$ cat src/rtl/tc_acc_pkg.sv
// Shared tensor-core definitions: default geometry of the accumulator array
// and the mapping from (row, lane) to bit position inside a flattened bus.
package tc_acc_pkg;

    localparam int N_ADT_DEF   = 4;
    localparam int N_STACK_DEF = 4;
    localparam int DW_DATA_DEF = 32;
    localparam int DW_CNT_DEF  = 8;

    // Lowest bit of lane (r, s) when rows of dw_line bits are packed back to back.
    function automatic int lane_lsb(input int r, input int s, input int dw_line, input int dw_data);
        return r * dw_line + s * dw_data;
    endfunction

endpackage

$ cat src/rtl/tc_acc_lane.sv
// One accumulator lane: wrapping adder, running-sum register and the
// result register that holds the completed tile value for this lane.
module tc_acc_lane
    import tc_acc_pkg::*;
#(
    parameter int DW_DATA = DW_DATA_DEF
) (
    input  logic                      clk,
    input  logic                      rst,
    input  logic                      take,
    input  logic                      first,
    input  logic                      done,
    input  logic signed [DW_DATA-1:0] operand,
    output logic signed [DW_DATA-1:0] result
);

    logic signed [DW_DATA-1:0] acc;
    logic signed [DW_DATA-1:0] sum;

    // Two's-complement add that simply drops the carry out of the lane.
    function automatic logic signed [DW_DATA-1:0] add_wrap(
        input logic signed [DW_DATA-1:0] a,
        input logic signed [DW_DATA-1:0] b
    );
        return a + b;
    endfunction

    // An empty accumulator starts from the incoming partial sum, not from stale contents.
    always_comb begin
        sum = first ? operand : add_wrap(acc, operand);
    end

    // Running sum advances on every accepted beat; the result captures it on the closing beat.
    always_ff @(posedge clk or negedge rst) begin
        if (!rst) begin
            acc    <= '0;
            result <= '0;
        end else begin
            if (take) begin
                acc <= sum;
            end
            if (take && done) begin
                result <= sum;
            end
        end
    end

endmodule

$ cat src/rtl/tc_acc.sv
// Tile accumulator: sums partial-sum beats from N_ADT adder trees over the
// K dimension and presents the finished tile with a valid/ready handshake.
// A new tile may close in the same cycle the previous one is consumed.
module tc_acc
    import tc_acc_pkg::*;
#(
    parameter int N_ADT   = N_ADT_DEF,
    parameter int N_STACK = N_STACK_DEF,
    parameter int DW_DATA = DW_DATA_DEF,
    parameter int DW_LINE = N_STACK * DW_DATA,
    parameter int DW_CNT  = DW_CNT_DEF
) (
    input  logic                     clk,
    input  logic                     rst,
    input  logic                     in_valid,
    input  logic                     in_last,
    input  logic [N_ADT*DW_LINE-1:0] in,
    output logic                     in_ready,
    output logic                     out_valid,
    input  logic                     out_ready,
    output logic [N_ADT*DW_LINE-1:0] out,
    output logic [DW_CNT-1:0]        out_nbeats
);

    localparam logic [DW_CNT-1:0] CNT_ONE = {{(DW_CNT-1){1'b0}}, 1'b1};

    logic              first;
    logic [DW_CNT-1:0] cnt;
    logic [DW_CNT-1:0] cnt_next;
    logic              take;
    logic              close;
    logic              handoff;

    // Input is blocked only while a finished tile waits for a consumer.
    assign in_ready = !out_valid | out_ready;
    assign take     = in_valid & in_ready;
    assign close    = take & in_last;
    assign handoff  = out_valid & out_ready;
    assign cnt_next = first ? CNT_ONE : cnt + CNT_ONE;

    // Tile bookkeeping: empty flag, beat count and the output valid flag.
    always_ff @(posedge clk or negedge rst) begin
        if (!rst) begin
            first      <= 1'b1;
            cnt        <= '0;
            out_nbeats <= '0;
            out_valid  <= 1'b0;
        end else begin
            if (take) begin
                cnt   <= cnt_next;
                first <= in_last;
                if (in_last) begin
                    out_nbeats <= cnt_next;
                end
            end
            if (close) begin
                out_valid <= 1'b1;
            end else if (handoff) begin
                out_valid <= 1'b0;
            end
        end
    end

    for (genvar r = 0; r < N_ADT; r++) begin : g_row
        for (genvar s = 0; s < N_STACK; s++) begin : g_lane
            localparam int LSB = lane_lsb(r, s, DW_LINE, DW_DATA);
            tc_acc_lane #(
                .DW_DATA(DW_DATA)
            ) u_lane (
                .clk    (clk),
                .rst    (rst),
                .take   (take),
                .first  (first),
                .done   (in_last),
                .operand(in[LSB +: DW_DATA]),
                .result (out[LSB +: DW_DATA])
            );
        end
    end

endmodule

$ cat config.mk
export PLATFORM = ihp-sg13g2
export DESIGN_NAME = tc_acc
export DESIGN_NICKNAME = d
export VERILOG_FILES = /design/src/rtl/tc_acc_pkg.sv /design/src/rtl/tc_acc_lane.sv /design/src/rtl/tc_acc.sv
export SDC_FILE = /design/constraint.sdc
export NUM_CORES = 2
export LEC_CHECK = 0
export ABC_AREA = 1
export BUFFER_PORTS_ARGS = -buffer_cell sg13g2_buf_4
export CORE_ASPECT_RATIO = 0.75
export CORE_MARGIN = 20
export CORE_UTILIZATION = 40
export DETAILED_ROUTE_END_ITERATION = 12
export HOLD_SLACK_MARGIN = 0.06
export SYNTH_ARGS = -nofsm -noshare
export SYNTH_HDL_FRONTEND = slang
export SYNTH_SLANG_ARGS = --single-unit
$ cat constraint.sdc
create_clock -name clk -period 2.6 [get_ports clk]
set_input_delay 0.13 -clock clk [delete_from_list [all_inputs] [get_ports clk]]
set_output_delay 0.13 -clock clk [all_outputs]
set_load 0.01 [all_outputs]
==> impl_metrics.ini <==
[clock_network]
cts_num_sinks = 1042
root_buffer = buf_16
clk_path_buf_depth = 4
clkTransAtPathRegs_ns = 0.03
h-tree-depth = 5
numCtsBuffers = 180
cts_tree = built
clock_latency_ns = 0.45

[setup_path]
cp.arrival_ns = 3.75
crit_path_start_kind = flip-flop
crit_path_end_kind = flip-flop
crit_fanout = 3
critical_path_class = flip-flop to flip-flop
crit_path_frequent_cell = nand2_2
cp_slowest_stage_delay_ns = 0.20
cp.required_ns = 2.92
cpMaxStageDelayCell = o21ai_1

[layout]
final_area_sq_um = 167000
seq_area_sq_um = 51100
area.growth.synth_to_final_pct = 39.2
nFillCells = 16000
drive_above_1_share = 0.184
multi_input_comb_area_sq_um = 61600
nets = 13100

[die]
die_x_um = 672
rows = 124
start_util = 0.405
well_tap_count = 0
num_io_pins = 1039
die-height_um = 514
dieArea_sq_um = 345000
coreArea_sq_um = 296000

[logic_synthesis]
yosys_warnings = 1
yosys-top-cells-count = nand2_1 (2114), dfrbpq_1 (1042), nor2_1 (1039)
netlist_instances = 9136
yosysMostFrequentCell = nand2_1
syn-mean-instance-area_sq_um = 13.1
syn_area_sq_um = 120000
synth-main-ff-cell = dfrbpq_1
synth_top_area_frac = 0.426
syn_nets = 9653
ys_top_cells_by_area = dfrbpq_1 (43%), nand2_1 (13%), a21oi_1 (7.1%)
synth_cell_type_count = 33
synth_top_cell_by_area = dfrbpq_1
ys_seq_elements = 1042
seq_area_frac_synth = 0.426

[routing]
drc_errors = 0
via_per_inst = 5.86
drt_iter0_drc = 4578
drt_pass1_iterations = 6
antenna_left = 0
wl_mm = 369
wl_per_cell_um = 29.3
vias = 73900

[placed_design]
dpl_worst_slack_ns = -0.640
gp_congestion = 0.567
hpwlAfterDp_mm = 285
post_dp_cell_area_sq_um = 142000
portBuffers = 1038

[outcome]
status = finished with violations
violations = fanout limit, setup timing

[timing]
drv_fanout = 1
tightest_slew_ns = 0.481
fin_crit_ns = 3.43
hold_violations = 0
clock_skew_ns = 0.0314
drv_slew = 0
final.period_utilization = 1.32
holdWs_ns = 0.224
finalWorstSetupSlack_ns = -0.835
finalSetupViolCount = 353
rsz0062_at_grt = yes
relSlewSlack = 0.808
fmax_ghz = 0.291

[power]
p_per_area_nw_per_um2 = 464
peakVddDrop_uv = 16800
p_leak_nw = 9420

[grt]
grt_pass1_wl_mm = 533
grt_usage = 0.131
antenna_found_initial = 8
grt_max_degree = 17
grt_pass1_vias = 72400
gr-total-overflow = 0

[hold_path]
hold_path_class = input pin to flip-flop

[run]
cap_violations = 0
routing by layer:
metal,vias up,track usage,wire length (um)
Metal3,2684,0.215,164000
Metal4,24,0.0104,23200
Metal2,34400,0.306,182000
Metal5,-,0,86
Metal1,36800,-,-
layout make-up:
| type | count | share of cell area |
|---|---|---|
| Multi-Input combinational cell | 6757 | 0.370 |
| Sequential cell | 1042 | 0.307 |
| Timing Repair Buffer | 3716 | 0.243 |
| Clock buffer | 184 | 0.0501 |
| Inverter | 923 | 0.0304 |
| Antenna cell | 2 | 0.0000654 |
worst max-delay path: cells and delay by family, from the launching register on:
| family | cells | cell delay, ns |
|---|---|---|
| simple gates | 31 | 2.39 |
| buf+inv | 4 | 0.40 |
| compound gates | 3 | 0.35 |
| flops | 1 | 0.19 |
path summary, 6_finish.rpt:
kind / startpoint / to / slack, ns / cells past startpoint
max: g_row[3].g_lane[2].u_lane.acc[0] / g_row[3].g_lane[2].u_lane.result[28] / -0.83 / 38
min: in[193] / g_row[1].g_lane[2].u_lane.result[1] / 0.22 / 6
max reg2reg: g_row[3].g_lane[2].u_lane.acc[0] / g_row[3].g_lane[2].u_lane.result[28] / -0.83 / 38
min reg2reg: g_row[3].g_lane[2].u_lane.result[19] / g_row[3].g_lane[2].u_lane.result[19] / 0.29 / 2
max in group asynchronous: rst / g_row[1].g_lane[3].u_lane.acc[11] / 1.16 / 6
min in group asynchronous: rst / g_row[2].g_lane[2].u_lane.acc[12] / 0.49 / 3
repair_timing:
action                     4_1_cts  5_1_grt
gates resized for setup         84      532
setup endpoints to repair      311      464
pin swaps                       47      299
hold endpoints to repair      1030        2
hold buffers                   547        1
setup buffers                  681      498
stage by stage:
step	setup TNS [ns]	utilization	std cells	power (mW)
floorplan	-0.0282	-	9136	45.8
global placement	-68.62	0.480	11200	56.3
detailed placement	-93.45	0.480	11200	56.9
CTS	-101.69	0.556	12600	75.1
global route	-211.26	0.563	12600	81.1
finish	-119.54	0.563	12600	77.2
power breakdown:
group | switching (mW) | internal [mW]
sequential | 2.98 | 29.3
combinational | 15.4 | 13.7
clock | 5.46 | 10.3
logic make-up after synthesis:
kind of cell	Yosys count	synth area share
simple gates	4650	0.313
xor+xnor	247	0.0300
compound gates	1688	0.130
flops	1042	0.426
mux	172	0.0261
buf+inv	1337	0.0746
sequential cells by signal, summed over array words and instances, names as in the netlist:
register	cells
out_nbeats	8
g_row.g_lane.u_lane.acc	512
cnt	8
g_row.g_lane.u_lane.result	512
first	1
out_valid	1
cells in the final DEF, fill, tap and decap left out, types with 60 or more instances in the layout:
cell type,synthesis,final
dfrbpq_1,1042,1019
nand3_1,430,430
xor2_1,91,91
buf_1,365,1951
xnor2_1,156,156
or2_1,130,130
o21ai_1,652,652
inv_1,908,903
a22oi_1,60,60
nor2_1,1039,1028
buf_2,18,124
nor2b_1,196,190
nand2_1,2114,1787
a21oi_2,2,106
buf_16,18,184
nand2_2,349,676
buf_4,6,1056
dlygate4sd3_1,0,545
mux2_1,167,167
a21oi_1,940,836
nand2b_1,213,211
Power figures use the tool's default switching activity.
